==> config.mk <==
export PLATFORM = ihp-sg13g2
export DESIGN_NAME = debounce_edge_detect_flat
export DESIGN_NICKNAME = d
export VERILOG_FILES = /design/src/rtl/debounce_edge_detect_pkg.sv /design/src/rtl/debounce_edge_detect_if.sv /design/src/rtl/debounce_edge_detect_stable_filter.sv /design/src/rtl/debounce_edge_detect.sv /design/src/flat_wrapper.sv
export SDC_FILE = /design/constraint.sdc
export NUM_CORES = 1
export LEC_CHECK = 0
export CAP_MARGIN = 0
export CORE_AREA = 22 22 85 88
export DETAILED_ROUTE_END_ITERATION = 12
export DIE_AREA = 0 0 107 110
export DONT_BUFFER_PORTS = 1
export MAX_ROUTING_LAYER = Metal4
export PLACE_DENSITY = 0.45
export REMOVE_ABC_BUFFERS = 1
export SYNTH_ARGS = -nofsm -noshare
export SYNTH_HDL_FRONTEND = slang
export SYNTH_SLANG_ARGS = --single-unit
==> constraint.sdc <==
create_clock -name clk -period 1.91 [get_ports clk]
set_input_delay 0.382 -clock clk [delete_from_list [all_inputs] [get_ports clk]]
set_output_delay 0.382 -clock clk [all_outputs]
set_load 0.1 [all_outputs]
==> src/rtl/debounce_edge_detect_pkg.sv <==
// Shared types and helpers for the debounce / edge-detect block.
// Latency: none (declarations only).
// Backpressure: none.
package debounce_edge_detect_pkg;

   // Qualification FSM states; STABLE must stay the reset encoding.
   typedef enum logic {
      ST_STABLE  = 1'b0,
      ST_PENDING = 1'b1
   } dbc_state_e;

   // Width of the qualification counter: it must hold up to STABLE_CYCLES.
   function automatic int dbc_cnt_width(input int stable_cycles);
      return (stable_cycles < 1) ? 1 : $clog2(stable_cycles + 1);
   endfunction

endpackage

==> src/rtl/debounce_edge_detect_if.sv <==
// Bundles the level input, count clear and all debounced outputs.
// Latency: none (wires only).
// Backpressure: none; every signal is a plain level or one-cycle strobe.
interface debounce_edge_detect_if #(
   parameter int CNT_W = 8
);
   logic             sync_in;
   logic             clr_count;
   logic             db_out;
   logic             rise_pulse;
   logic             fall_pulse;
   logic             busy;
   logic [CNT_W-1:0] edge_count;

   // Producer of the raw level and consumer of the debounced results.
   modport master (
      output sync_in, clr_count,
      input  db_out, rise_pulse, fall_pulse, busy, edge_count
   );

   // The debouncer itself.
   modport slave (
      input  sync_in, clr_count,
      output db_out, rise_pulse, fall_pulse, busy, edge_count
   );
endinterface

==> src/rtl/debounce_edge_detect_stable_filter.sv <==
// Qualifies a level: flips db_out after STABLE_CYCLES consecutive mismatching samples.
// Latency: db_out flips on the STABLE_CYCLES-th edge sampling the new level; flip/level_nxt are combinational.
// Backpressure: none; sync_in is sampled every cycle.
module stable_filter
   import debounce_edge_detect_pkg::*;
#(
   parameter int STABLE_CYCLES = 4,
   parameter bit RESET_LEVEL   = 1'b1
) (
   input  logic clk,
   input  logic rst_n,
   input  logic sync_in,
   output logic db_out,
   output logic busy,
   output logic flip,
   output logic level_nxt
);
   localparam int             CW       = dbc_cnt_width(STABLE_CYCLES);
   localparam logic [CW-1:0]  CNT_LAST = CW'(STABLE_CYCLES - 1);
   localparam logic [CW-1:0]  CNT_ONE  = CW'(1);

   dbc_state_e    state_q, state_d;
   logic [CW-1:0] cnt_q, cnt_d;
   logic          db_q, db_d;

   // Next-state logic: count consecutive mismatches, drop back on any glitch.
   always_comb begin
      state_d = state_q;
      cnt_d   = cnt_q;
      db_d    = db_q;
      flip    = 1'b0;
      case (state_q)
         ST_STABLE: begin
            if (sync_in != db_q) begin
               if (STABLE_CYCLES == 1) begin
                  flip  = 1'b1;
                  db_d  = ~db_q;
                  cnt_d = '0;
               end else begin
                  state_d = ST_PENDING;
                  cnt_d   = CNT_ONE;
               end
            end else begin
               cnt_d = '0;
            end
         end
         ST_PENDING: begin
            if (sync_in == db_q) begin
               state_d = ST_STABLE;
               cnt_d   = '0;
            end else if (cnt_q == CNT_LAST) begin
               flip    = 1'b1;
               db_d    = ~db_q;
               state_d = ST_STABLE;
               cnt_d   = '0;
            end else begin
               cnt_d = cnt_q + CNT_ONE;
            end
         end
         default: begin
            state_d = ST_STABLE;
            cnt_d   = '0;
         end
      endcase
   end

   // State, counter and qualified level registers.
   always_ff @(posedge clk or negedge rst_n) begin
      if (!rst_n) begin
         state_q <= ST_STABLE;
         cnt_q   <= '0;
         db_q    <= RESET_LEVEL;
      end else begin
         state_q <= state_d;
         cnt_q   <= cnt_d;
         db_q    <= db_d;
      end
   end

   assign db_out    = db_q;
   assign busy      = (state_q == ST_PENDING);
   assign level_nxt = db_d;

endmodule

==> src/rtl/debounce_edge_detect.sv <==
// Debounces a synchronized level, emits rise/fall pulses and counts debounced falls.
// Latency: outputs registered; change on the STABLE_CYCLES-th edge sampling a new level.
// Backpressure: none; clr_count is a synchronous clear that beats a coincident fall.
module debounce_edge_detect
   import debounce_edge_detect_pkg::*;
#(
   parameter int STABLE_CYCLES = 4,
   parameter bit RESET_LEVEL   = 1'b1,
   parameter int CNT_W         = 8
) (
   input  logic                  clk,
   input  logic                  rst_n,
   debounce_edge_detect_if.slave bus
);
   logic             flip;
   logic             level_nxt;
   logic             rise_q, rise_d;
   logic             fall_q, fall_d;
   logic [CNT_W-1:0] edge_count_q, edge_count_d;

   stable_filter #(
      .STABLE_CYCLES (STABLE_CYCLES),
      .RESET_LEVEL   (RESET_LEVEL)
   ) u_filter (
      .clk       (clk),
      .rst_n     (rst_n),
      .sync_in   (bus.sync_in),
      .db_out    (bus.db_out),
      .busy      (bus.busy),
      .flip      (flip),
      .level_nxt (level_nxt)
   );

   // Pulse direction follows the new level; the fall counter wraps naturally.
   always_comb begin
      rise_d       = flip & level_nxt;
      fall_d       = flip & ~level_nxt;
      edge_count_d = edge_count_q;
      if (bus.clr_count) begin
         edge_count_d = '0;
      end else if (fall_d) begin
         edge_count_d = edge_count_q + CNT_W'(1);
      end
   end

   // Pulses register on the same edge the filter flips its level.
   always_ff @(posedge clk or negedge rst_n) begin
      if (!rst_n) begin
         rise_q       <= 1'b0;
         fall_q       <= 1'b0;
         edge_count_q <= '0;
      end else begin
         rise_q       <= rise_d;
         fall_q       <= fall_d;
         edge_count_q <= edge_count_d;
      end
   end

   assign bus.rise_pulse = rise_q;
   assign bus.fall_pulse = fall_q;
   assign bus.edge_count = edge_count_q;

endmodule

==> src/flat_wrapper.sv <==
// flat-port wrapper written by rule: the top's interface ports become plain ports
module debounce_edge_detect_flat import debounce_edge_detect_pkg::*;
#(
   parameter int STABLE_CYCLES = 4,
   parameter bit RESET_LEVEL   = 1'b1,
   parameter int CNT_W         = 8
)
  (clk, rst_n, bus_sync_in, bus_clr_count, bus_db_out, bus_rise_pulse, bus_fall_pulse, bus_busy, bus_edge_count);
  debounce_edge_detect_if #(.CNT_W(CNT_W)) bus_i ();
  input  logic clk;
  input  logic rst_n;
  input wire logic [$bits(bus_i.sync_in)-1:0] bus_sync_in;
  input wire logic [$bits(bus_i.clr_count)-1:0] bus_clr_count;
  output wire logic [$bits(bus_i.db_out)-1:0] bus_db_out;
  output wire logic [$bits(bus_i.rise_pulse)-1:0] bus_rise_pulse;
  output wire logic [$bits(bus_i.fall_pulse)-1:0] bus_fall_pulse;
  output wire logic [$bits(bus_i.busy)-1:0] bus_busy;
  output wire logic [$bits(bus_i.edge_count)-1:0] bus_edge_count;
  assign bus_i.sync_in = bus_sync_in;
  assign bus_i.clr_count = bus_clr_count;
  assign bus_db_out = bus_i.db_out;
  assign bus_rise_pulse = bus_i.rise_pulse;
  assign bus_fall_pulse = bus_i.fall_pulse;
  assign bus_busy = bus_i.busy;
  assign bus_edge_count = bus_i.edge_count;
  debounce_edge_detect #(.STABLE_CYCLES(STABLE_CYCLES), .RESET_LEVEL(RESET_LEVEL), .CNT_W(CNT_W)) u_core (.clk(clk), .rst_n(rst_n), .bus(bus_i));
endmodule
# Word-level counts from Yosys, hierarchy flattened
# Cells that the tools add are included.
[op_classes] mux=16 bitwise_logic=5 n_reduce_logical=1 add_sub_neg=2 eq_ne=3
[op_table] cell="$mux W8" count=2
[op_table] cell="$mux W1" count=10
[op_table] cell="$add A8 B1 Y8 const B" count=1
[op_table] cell="$mux W3" count=2
[op_table] cell="$pmux W3 S2" count=1
[op_table] cell="$add A3 B1 Y3 const B" count=1
[op_table] cell="$eq A3 B2 Y1 const B" count=1
[op_table] cell="$not A1 Y1" count=3
[op_table] cell="$and A1 B1 Y1" count=2
[op_table] cell="$pmux W1 S2" count=1
[op_table] cell="$reduce_bool A2 Y1" count=1
[op_table] cell="$eq A1 B1 Y1" count=1
[op_table] cell="$ne A1 B1 Y1" count=1
[totals] wordCells=33 register_bits=15

# Logic depth before layout (Yosys ltp)
# Gate-level depths: netlist of run 1.
[logic_depth] ltp_word=8 depth_mapped=5 depth_no_buf=4

# Hierarchy
# A second synthesis of run 1 with hierarchy kept.
[hier_totals] hier_cells=63 area_unflattened_um2=1224.7
[modules_own_cells] module="debounce_edge_detect" area_each_um2=802.0 instances=1 cells_each=41 seq_area_each_um2=489.9
[modules_own_cells] module="stable_filter" area_each_um2=422.8 instances=1 cells_each=22 seq_area_each_um2=244.9

# Least setup slack after synthesis of run 1
# Ideal clock, no wire load.
[synth_timing] path_type="reg2reg" from="register u_core.edge_count_q[1] (netlist: u_core.bus.edge_count[1])" to="register u_core.edge_count_q[7] (netlist: u_core.bus.edge_count[7])" arrival_ps=1113 path_buffers=0 t_required_ps=1788 setup_ps=122 path_stages_with_launch=5 path_slack_ps=674 synth_period_minus_slack_ps=1236 cell_sequence="dfrbpq_1 > and3_2 > nand4_1 > or3_1 > a21oi_1"
[synth_via] elab_chain_cells=3
[synth_lines] element="from (decl)" line_no="debounce_edge_detect.sv:19" text="logic [CNT_W-1:0] edge_count_q, edge_count_d;"
[synth_lines] element="from (signal assigned)" line_no="debounce_edge_detect.sv:55" text="edge_count_q <= edge_count_d;"
[synth_lines] element="$add A8 B1 Y8" line_no="debounce_edge_detect.sv:42" text="edge_count_d = edge_count_q + CNT_W'(1);"
[synth_lines] element="$mux W8" line_no="debounce_edge_detect.sv:41" text="end else if (fall_d) begin"
[synth_lines] element="$mux W8" line_no="debounce_edge_detect.sv:39" text="if (bus.clr_count) begin"
# No other way between the ends. The select of a mux whose other input is x is not followed.
# A chain may end at the register's enable or synchronous reset.

# Worst setup path in the final report of run 1
[layout_timing] from="register u_core.edge_count_q[0] (netlist: u_core.bus.edge_count[0])" to="register u_core.edge_count_q[6] (netlist: u_core.bus.edge_count[6])"
# Same word-level chain as after synthesis.

==> results of run 1 <==
==> flip-flops by register name, summed over array words and instances, names as in the netlist <==
name / flops
u_core.bus.edge_count: 8
u_core.bus.rise_pulse: 1
u_core.bus.fall_pulse: 1
u_core.u_filter.busy: 1
u_core.u_filter.cnt_q: 3
u_core.u_filter.db_out: 1
==> logic make-up after synthesis <==
family,Yosys count,synth area share (%)
and+or+nand+nor,32,26.1
DFF,15,56.8
AOI/OAI and AO/OA,11,7.71
xor gates and xnor gates,5,5.61
buffers and inverters,4,2.38
muxes,1,1.40
==> final cells by class <==
class                   instances  area share [%]
clock inverters                 1           0.392
inverters                       3            1.18
clock buffers                   5            3.27
repair buffers                  8            4.18
flip-flops and latches         15            52.9
multi-input cells              49            38.0
==> power by group through the flow <==
stage               Sequential (µW)  Clock [µW]  Combinational, µW
finish                          514         122                153
global placement                518           0                157
CTS                             514         129                155
global route                    518         138                163
floorplan                       554           0               95.8
detailed placement              520           0                154
==> routing by layer <==
| layer | GRT usage [%] | wire [µm] | part of all wire (%) | up-vias |
|---|---|---|---|---|
| Metal4 | 0 | 9 | 0.41 | 0 |
| Metal2 | 7.19 | 1170 | 54 | 239 |
| Metal5 | - | 0 | 0 | - |
| Metal3 | 5.06 | 1000 | 46 | 2 |
| Metal1 | - | - | - | 275 |
==> worst max-delay path: cells and delay by family (launching register included) <==
family,cells,cell delay [ns]
AND/OR/NAND/NOR,2,0.47
AO/OA/AOI/OAI,1,0.10
buffers and inverters,1,0.38
flip-flops,1,0.19
==> layout by cell type (no fill, tap or decap) <==
cell	synthesis	routed
nand4_1	3	3
nand3_1	2	2
and4_1	1	1
and2_2	1	1
and4_2	1	1
mux2_1	1	1
nor2_1	7	7
nand2_2	1	1
nor2b_1	1	1
nor2b_2	1	1
nand2b_1	1	1
or3_1	2	2
dfrbpq_1	15	15
and3_1	2	2
buf_2	0	5
nand2_1	3	3
nor2_2	1	1
nor4_2	1	1
and3_2	1	1
o21ai_1	5	5
xnor2_1	3	3
inv_1	3	4
nand3b_1	2	2
a21oi_1	6	6
and2_1	1	1
buf_1	0	8
xor2_1	2	2
==> metrics by stage <==
step | total power (µW) | hold slack, ns | cells | utilization [%]
3_5_place_dp | 675 | 0.304 | 75 | 33.1
6_report | 789 | 0.250 | 81 | 34.4
2_1_floorplan | 650 | 0.287 | 67 | -
3_3_place_gp | 675 | 0.304 | 75 | 33.1
4_1_cts | 797 | 0.244 | 81 | 34.4
5_1_grt | 820 | 0.232 | 81 | 34.4
==> worst paths after layout <==
path,depth (start not counted),start,slack [ns],endpoint
hold / removal,1,bus_clr_count,0.25,u_core.bus.edge_count[3]
hold reg to reg,1,u_core.u_filter.cnt_q[2],0.31,u_core.u_filter.cnt_q[2]
setup / recovery,4,u_core.bus.edge_count[0],0.65,u_core.bus.edge_count[6]
min in group asynchronous,0,rst_n,0.30,u_core.u_filter.db_out
max in group asynchronous,0,rst_n,1.59,u_core.bus.edge_count[4]
setup reg to reg,4,u_core.bus.edge_count[0],0.65,u_core.bus.edge_count[6]
==> results.md, run 1 <==
- Num CTS Buffers: 5
- CP peak stage delay: 0.38 ns
- Post-CTS sizing: 0
- Reg clk slew, reported paths: 0.05 ns
- Vias in the first global route: 550
- Sequential cell area: 735 µm²
- Setup TNS: 0 ns
- Synth Warn #: 1
- Largest net degree at the start of global routing: 16
- Synth Register Bits: 15
- Fin crit share: 65.9%
- Pins over their fanout limit: 0
- ANT nets after route: 0
- Crit path time final: 1.26 ns
- H-tree Lvls: 2
- Hold Crit Class: in -> reg
- Sw Pwr: 214 µW
- Switch share: 27.1%
- Yosys top cell by area: dfrbpq_1
- GPL Wtd Cong: 0.571
- Nets@finish: 86
- Gate power share: 19.4%
- Worst Path Max Fanout: 5
- Die width: 107 µm
- Sequential fraction of the synthesis area: 56.8%
- Postcts setup bufs: 0
- Fmax: 795 MHz
- Sequential Power Share: 65.1%
- Detail-routed via count per cell: 6.37
- Post-synth top cells: dfrbpq_1, nor2_1, a21oi_1
- Remaining global-route overflow: 0
- Static leakage: 0.166 µW
- Dpl ws: 0.657 ns
- Share of layout cells above drive strength 1: 14.8%
- Post-DP HPWL: 1600 µm
- Via Count: 516
- Outcome: complete, no violations
- FP Rows: 17
- First-pass GRT wire length: 3590 µm
- Area occupied by multi-input gates: 528 µm²
- # port buffers: 0
- RSZ-0062 raised after global routing: false
- Max_cap viols: 0
- Yosys cell types: 26
- Setup crit end kind: flip-flop
- CTS Sinks: 15
- Worst-path cell chain: buf_1 -> and4_2 -> nand4_1 -> a21oi_1
- Drt pass-1 iters: 3
- Drt total wl: 2180 µm
- Cell Area, Placed: 0.00134 mm²
- Slew headroom: 79.5%
- Slowest stage cell, crit path: buf_1
- Initial drt markers: 60
- Die footprint: 0.0118 mm²
- Clock share of power: 15.5%
- Ports: 16
- Yosys top cell area share: 56.8%
- DRC violations left: 0
- Initial Util: 32.0%
- Syn Inst Count: 68
- Ant. Diodes: 0
- CTS tree: done
- Crit path DAT: 1.31 ns
- Peak supply drop: 0.00264 V
- Area Overhead vs Synth: 7.29%
- Gr usage total: 4.17%
- P_int: 575 µW
- Core Region: 0.00404 mm²
- Max clock buf depth: 2
- Clock Skew: 0.000811 ns
- Fillers: 281
- Post-Syn Area: 0.00129 mm²
- Post-synth top flop: dfrbpq_1
- Hold bufs inserted after CTS: 0
- Clk Latency, worst-skew pair: 0.18 ns
- Final Cell Area: 0.00139 mm²
- Measured slew at the worst slew-check pin: 0.514 ns
- Tap cell count: 0
- Worst setup SP type: flip-flop
- Worst setup margin: 0.652 ns
- Avg Cell Area, Syn: 19.0 µm²
- Max Slew Vio Count: 0
- Most common cell in the synthesized netlist: dfrbpq_1
- Pwr dens: 569 mW/mm²
- Main area contributors after synthesis: dfrbpq_1, a21oi_1, nor2_1
- Die Ht: 110 µm
- CTS root buffer: buf_2
- Worst endpoint required time: 1.97 ns
- WS Path Type: reg -> reg
- Post-DR wirelength/cell: 26.9 µm
- Initial antenna violation count: 0
- Setup violations, final: 0
- Final hold violation count: 0
Power figures use the tool's default switching activity.
==> run 2, diff against run 1 <==
--- a/config.mk
+++ b/config.mk
@@ -5,13 +5,14 @@
 export SDC_FILE = /design/constraint.sdc
 export NUM_CORES = 1
 export LEC_CHECK = 0
+export ABC_AREA = 1
 export CAP_MARGIN = 0
 export CORE_AREA = 22 22 85 88
 export DETAILED_ROUTE_END_ITERATION = 12
 export DIE_AREA = 0 0 107 110
 export DONT_BUFFER_PORTS = 1
 export MAX_ROUTING_LAYER = Metal4
-export PLACE_DENSITY = 0.45
+export PLACE_DENSITY = 0.44
 export REMOVE_ABC_BUFFERS = 1
 export SYNTH_ARGS = -nofsm -noshare
 export SYNTH_HDL_FRONTEND = slang
==> constraint.sdc (replaced) <==
create_clock -name clk -period 1.2 [get_ports clk]
set_input_delay 0.24 -clock clk [delete_from_list [all_inputs] [get_ports clk]]
set_output_delay 0.24 -clock clk [all_outputs]
set_load 0.1 [all_outputs]
==> results.md, run 2 <==
- Outcome: complete, no violations
- Most common cell in the synthesized netlist: dfrbpq_1
- Finished Core Util: 33.9%
- Gr usage total: 4.07%
- Sequential Power Share: 64.2%
- Drt pass-1 iters: 2
- Fmax: 1010 MHz
- Post-synth top flop: dfrbpq_1
- Share of layout cells above drive strength 1: 23.3%
- Measured slew at the worst slew-check pin: 0.450 ns
- Cells on worst reg2reg path: 3
- Post-DP HPWL: 1670 µm
- Setup TNS: 0 ns
- Remaining global-route overflow: 0
- Ports: 16
- Metal4 usage: 0%
- Die width: 107 µm
- Area Overhead vs Synth: 11.0%
- Post-route insts no fill: 90
- Initial Util: 30.6%
- Via Count: 489
- Die Ht: 110 µm
- Slowest stage cell, crit path: buf_1
- Core Region: 0.00404 mm²
- Pins over their fanout limit: 0
- Commonest non-fill, non-tap cell in the layout: dfrbpq_1
- Stages on the worst setup path: 1
- Main area contributors after synthesis: dfrbpq_1, nand2_1, nor2_1
- Largest net degree at the start of global routing: 16
- Clock Skew: 0.00408 ns
- Tap cell count: 0
- Cell family with most CP delay: buffers and inverters
- Synth Warn #: 1
- ANT nets after route: 0
- Worst-path cell chain: buf_1
- Sw Pwr: 344 µW
- Buf/Inv on CP: 1
- Worst Path Max Fanout: 3
- Hold Crit Class: in -> reg
- Pwr dens: 912 mW/mm²
- P_int: 907 µW
- Busiest grt layer: Metal2
- Avg Cell Area, Syn: 16.7 µm²
- Synth Register Bits: 15
- Crit path time final: 0.986 ns
- Cell Area, Placed: 0.00132 mm²
- Syn Inst Count: 74
- GPL Wtd Cong: 0.584
- Detail-routed via count per cell: 5.43
- Max FFs per register: 8
- Clock share of power: 15.5%
- Placed cell count: 84
- Sequential cell area: 735 µm²
- CTS root buffer: buf_2
- Highest-count cells in the layout ignoring fill and taps: dfrbpq_1, buf_2, nand2_1
- Num CTS Buffers: 5
- WS Path Type: reg -> out
- Final Cell Area: 0.00137 mm²
- Crit path DAT: 0.75 ns
- Slew headroom: 82.0%
- Hold bufs inserted after CTS: 0
- Crit Reg-Reg Endpoint: u_core.u_filter.cnt_q[2]
- H-tree Lvls: 2
- Static leakage: 0.169 µW
- Clk Latency, worst-skew pair: 0.18 ns
- Initial antenna violation count: 0
- Worst setup endpoint: bus_busy
- First-pass GRT wire length: 3370 µm
- Fillers: 279
- Nets@finish: 95
- Postcts setup bufs: 0
- Yosys cell types: 17
- Post-synth top cells: dfrbpq_1, nand2_1, nor2_1
- Post-CTS sizing: 0
- Worst setup SP type: flip-flop
- Post-DR wirelength/cell: 23.8 µm
- Final hold violation count: 0
- R2r setup slk: 0.22 ns
- RSZ-0062 raised after global routing: false
- # port buffers: 0
- Fin crit share: 82.1%
- CP peak stage delay: 0.37 ns
- R2R Path Start: u_core.u_filter.busy
- Metal2 global-route usage: 6.86%
- Max Slew Vio Count: 0
- Reg clk slew, reported paths: 0.05 ns
- Die footprint: 0.0118 mm²
- DRC violations left: 0
- CTS tree: done
- Ant. Diodes: 0
- Peak supply drop: 0.00411 V
- FP Rows: 17
- Grt Metal3 use: 5.06%
- Post-Syn Area: 0.00124 mm²
- Setup crit end kind: output pin
- Switch share: 27.5%
- Gate power share: 20.3%
- CTS Sinks: 15
- Drt total wl: 2140 µm
- Fin Hold WS: 0.111 ns
- Area occupied by multi-input gates: 443 µm²
- Max_cap viols: 0
- Setup violations, final: 0
- Yosys top cell by area: dfrbpq_1
- Yosys top cell area share: 59.5%
- Max clock buf depth: 2
- Sequential fraction of the synthesis area: 59.5%
- Vias in the first global route: 514
- Critical Path Source: u_core.u_filter.busy
- Worst endpoint required time: 0.96 ns
- Initial drt markers: 27
## run 2: final cells by class
type,count,area share [%]
flip-flops and latches,15,53.6
multi-input cells,49,32.3
repair buffers,10,6.22
inverters,10,4.23
clock buffers,5,3.31
clock inverters,1,0.397
## run 2: worst min path at each step
| stage | start | end | slack (ns) | cells after the start |
|---|---|---|---|---|
| 6_report | bus_clr_count | u_core.bus.edge_count[0] | 0.11 | 1 |
| 5_1_grt | bus_clr_count | u_core.bus.edge_count[0] | 0.08 | 1 |
| 4_1_cts | bus_clr_count | u_core.bus.edge_count[0] | 0.10 | 1 |
| 3_5_place_dp | u_core.u_filter.cnt_q[2] | u_core.u_filter.cnt_q[2] | 0.27 | 2 |
| 3_3_place_gp | u_core.u_filter.cnt_q[2] | u_core.u_filter.cnt_q[2] | 0.27 | 2 |
| 2_1_floorplan | u_core.u_filter.cnt_q[2] | u_core.u_filter.cnt_q[2] | 0.26 | 2 |
## run 2: per-layer routing
layer | wire length [µm] | vias to the layer above
Metal1 | - | 282
Metal2 | 1140 | 205
Metal3 | 994 | 2
Metal4 | 7 | 0
Metal5 | 0 | -
## run 2: power groups by stage
stage / logic (µW) / clock network (µW) / registers [µW]
after floorplan: 148 / 0 / 873
final: 253 / 194 / 803
after detailed placement: 256 / 0 / 813
after global routing: 276 / 226 / 806
after global placement: 256 / 0 / 811
after CTS: 258 / 205 / 803
## run 2: through the flow
step / power (µW) / worst slack [ns]
floorplan: 1020 / -0.00987
global placement: 1070 / 0.241
detailed placement: 1070 / 0.203
CTS: 1270 / 0.189
global route: 1310 / 0.130
finish: 1250 / 0.214
## run 2: logic make-up after synthesis
logic type      after synthesis  synth area share, %
simple gates                 42                 30.2
compound gates                6                 4.41
xor+xnor                      1                 1.17
flops                        15                 59.5
buf+inv                      10                 4.70
==> run 3, diff against run 2 <==
--- a/config.mk
+++ b/config.mk
@@ -5,14 +5,14 @@
 export SDC_FILE = /design/constraint.sdc
 export NUM_CORES = 1
 export LEC_CHECK = 0
-export ABC_AREA = 1
+export ABC_AREA = 0
 export CAP_MARGIN = 0
 export CORE_AREA = 22 22 85 88
 export DETAILED_ROUTE_END_ITERATION = 12
 export DIE_AREA = 0 0 107 110
 export DONT_BUFFER_PORTS = 1
 export MAX_ROUTING_LAYER = Metal4
-export PLACE_DENSITY = 0.44
+export PLACE_DENSITY = 0.45
 export REMOVE_ABC_BUFFERS = 1
 export SYNTH_ARGS = -nofsm -noshare
 export SYNTH_HDL_FRONTEND = slang
==> constraint.sdc (replaced) <==
create_clock -name clk -period 1 [get_ports clk]
set_input_delay 0.2 -clock clk [delete_from_list [all_inputs] [get_ports clk]]
set_output_delay 0.2 -clock clk [all_outputs]
set_load 0.1 [all_outputs]
==> results.md, run 3 (synthesis gave the netlist of run 1 again) <==
- RSZ-0062 raised after global routing: false
- Area occupied by multi-input gates: 528 µm²
- Setup crit end kind: flip-flop
- CTS root buffer: buf_2
- Drt total wl: 2250 µm
- Initial drt markers: 19
- Worst endpoint required time: 1.07 ns
- Post-DP HPWL: 1660 µm
- Peak supply drop: 0.00387 V
- Die Ht: 110 µm
- Sequential cell area: 737 µm²
- Worst Path Max Fanout: 5
- Worst setup margin: 0.0473 ns
- Area Overhead vs Synth: 15.8%
- Slew headroom: 90.9%
- Remaining global-route overflow: 0
- Initial Util: 32.0%
- Fillers: 264
- First-pass GRT wire length: 3560 µm
- Pins over their fanout limit: 0
- Drt pass-1 iters: 3
- Commonest non-fill, non-tap cell in the layout: dfrbpq_1
- Worst setup SP type: flip-flop
- Detail-routed via count per cell: 5.98
- Max FFs per register: 8
- Slowest stage cell, crit path: dfrbpq_1
- Setup TNS: 0 ns
- GPL Wtd Cong: 0.574
- Buf/Inv on CP: 1
- Hold Crit Class: in -> reg
- Worst-path cell chain: nor2b_2 -> and4_2 -> buf_1 -> nand2_2 -> mux2_1
- Dpl ws: 0.0557 ns
- Outcome: complete, no violations
- Crit path DAT: 1.02 ns
- # port buffers: 0
- CTS tree: done
- Num CTS Buffers: 5
- Final hold violation count: 0
- Gr usage total: 4.23%
- Die width: 107 µm
- Tap cell count: 0
- Placed cell count: 81
- Initial antenna violation count: 0
- Fmax: 1050 MHz
- Via Count: 532
- Fin crit share: 95.3%
- ANT nets after route: 0
- Ports: 16
- Cells on worst reg2reg path: 5
- Largest net degree at the start of global routing: 16
- Die footprint: 0.0118 mm²
- Measured slew at the worst slew-check pin: 0.228 ns
- Hold bufs inserted after CTS: 0
- Post-DR wirelength/cell: 25.3 µm
- Stages on the worst setup path: 5
- Highest-count cells in the layout ignoring fill and taps: dfrbpq_1, buf_2, nor2_1
- Clk Latency, worst-skew pair: 0.18 ns
- Static leakage: 0.164 µW
- Vias in the first global route: 544
- Reg clk slew, reported paths: 0.05 ns
- CTS Sinks: 15
- Max_cap viols: 0
- Max clock buf depth: 2
- Hold path depth: 1
- Core Region: 0.00404 mm²
- Setup violations, final: 0
- Pwr dens: 1030 mW/mm²
- Cell family with most CP delay: simple AND/OR/NAND/NOR gates
- FP Rows: 17
- Ant. Diodes: 0
- Post-route insts no fill: 89
- Share of layout cells above drive strength 1: 29.2%
- CP peak stage delay: 0.22 ns
- Crit path time final: 0.953 ns
- Max Slew Vio Count: 0
- Finished Core Util: 37.1%
- DRC violations left: 0
- H-tree Lvls: 2
- Tot Pwr: 1540 µW
- Clock Skew: 0.00391 ns
- WS Path Type: reg -> reg
- Nets@finish: 94
## run 3: cell types whose count changed in the layout (fill, tap and decap cells not counted), sizes merged, moves of 6 or more
cell | before | now
nand2 | 13 | 4
inv | 11 | 4
buf | 15 | 21
nor3 | 6 | 0
## run 3: report_power, final
| part | internal, µW | switching (µW) | total, µW |
|---|---|---|---|
| clock | 102 | 133 | 235 |
| sequential | 919 | 35.8 | 955 |
| combinational | 111 | 244 | 355 |
| total | 1130 | 413 | 1540 |
## run 3: worst reg2reg max path, stage delays in order (launching register included)
cell and delay (ns):
dfrbpq_1 0.22, nor2b_2 0.13, and4_2 0.22, buf_1 0.10
nand2_2 0.05, mux2_1 0.13
## run 3: cell type report
class / instances / area share, %
Multi-Input combinational cell: 49 / 35.2
Clock inverter: 1 / 0.363
Timing Repair Buffer: 16 / 11.1
Sequential cell: 15 / 49.2
Inverter: 3 / 1.09
Clock buffer: 5 / 3.03
## run 3: what timing repair did
| action | 4_1_cts | 5_1_grt |
|---|---|---|
| hold endpoints to repair | 0 | 0 |
| endpoints found under the setup margin | 0 | 6 |
| setup buffers | 0 | 2 |
| gates resized for setup | 0 | 5 |
## run 3: worst paths after layout
| check | from | to | slack, ns |
|---|---|---|---|
| worst min-delay path | bus_clr_count | u_core.bus.edge_count[2] | 0.07 |
| worst max register to register | u_core.u_filter.cnt_q[1] | u_core.bus.edge_count[5] | 0.05 |
| max in group asynchronous | rst_n | u_core.bus.edge_count[4] | 0.86 |
| worst min register to register | u_core.u_filter.cnt_q[2] | u_core.u_filter.cnt_q[2] | 0.32 |
| worst max-delay path | u_core.u_filter.cnt_q[1] | u_core.bus.edge_count[5] | 0.05 |
| min in group asynchronous | rst_n | u_core.u_filter.cnt_q[1] | 0.11 |
## run 3: layer usage
layer / global-route usage, % / wire (µm) / up-vias
Metal1: - / - / 290
Metal5: - / 0 / -
Metal4: 0 / 3 / 0
Metal2: 7.35 / 1250 / 240
Metal3: 5.10 / 993 / 2
## run 3: stage by stage
stage / hold slack (ns) / instance area (µm²)
final: 0.0664 / 1500
after global routing: 0.0439 / 1500
after CTS: 0.0601 / 1470
after detailed placement: 0.260 / 1420
after global placement: 0.259 / 1420
after floorplan: 0.253 / 1280
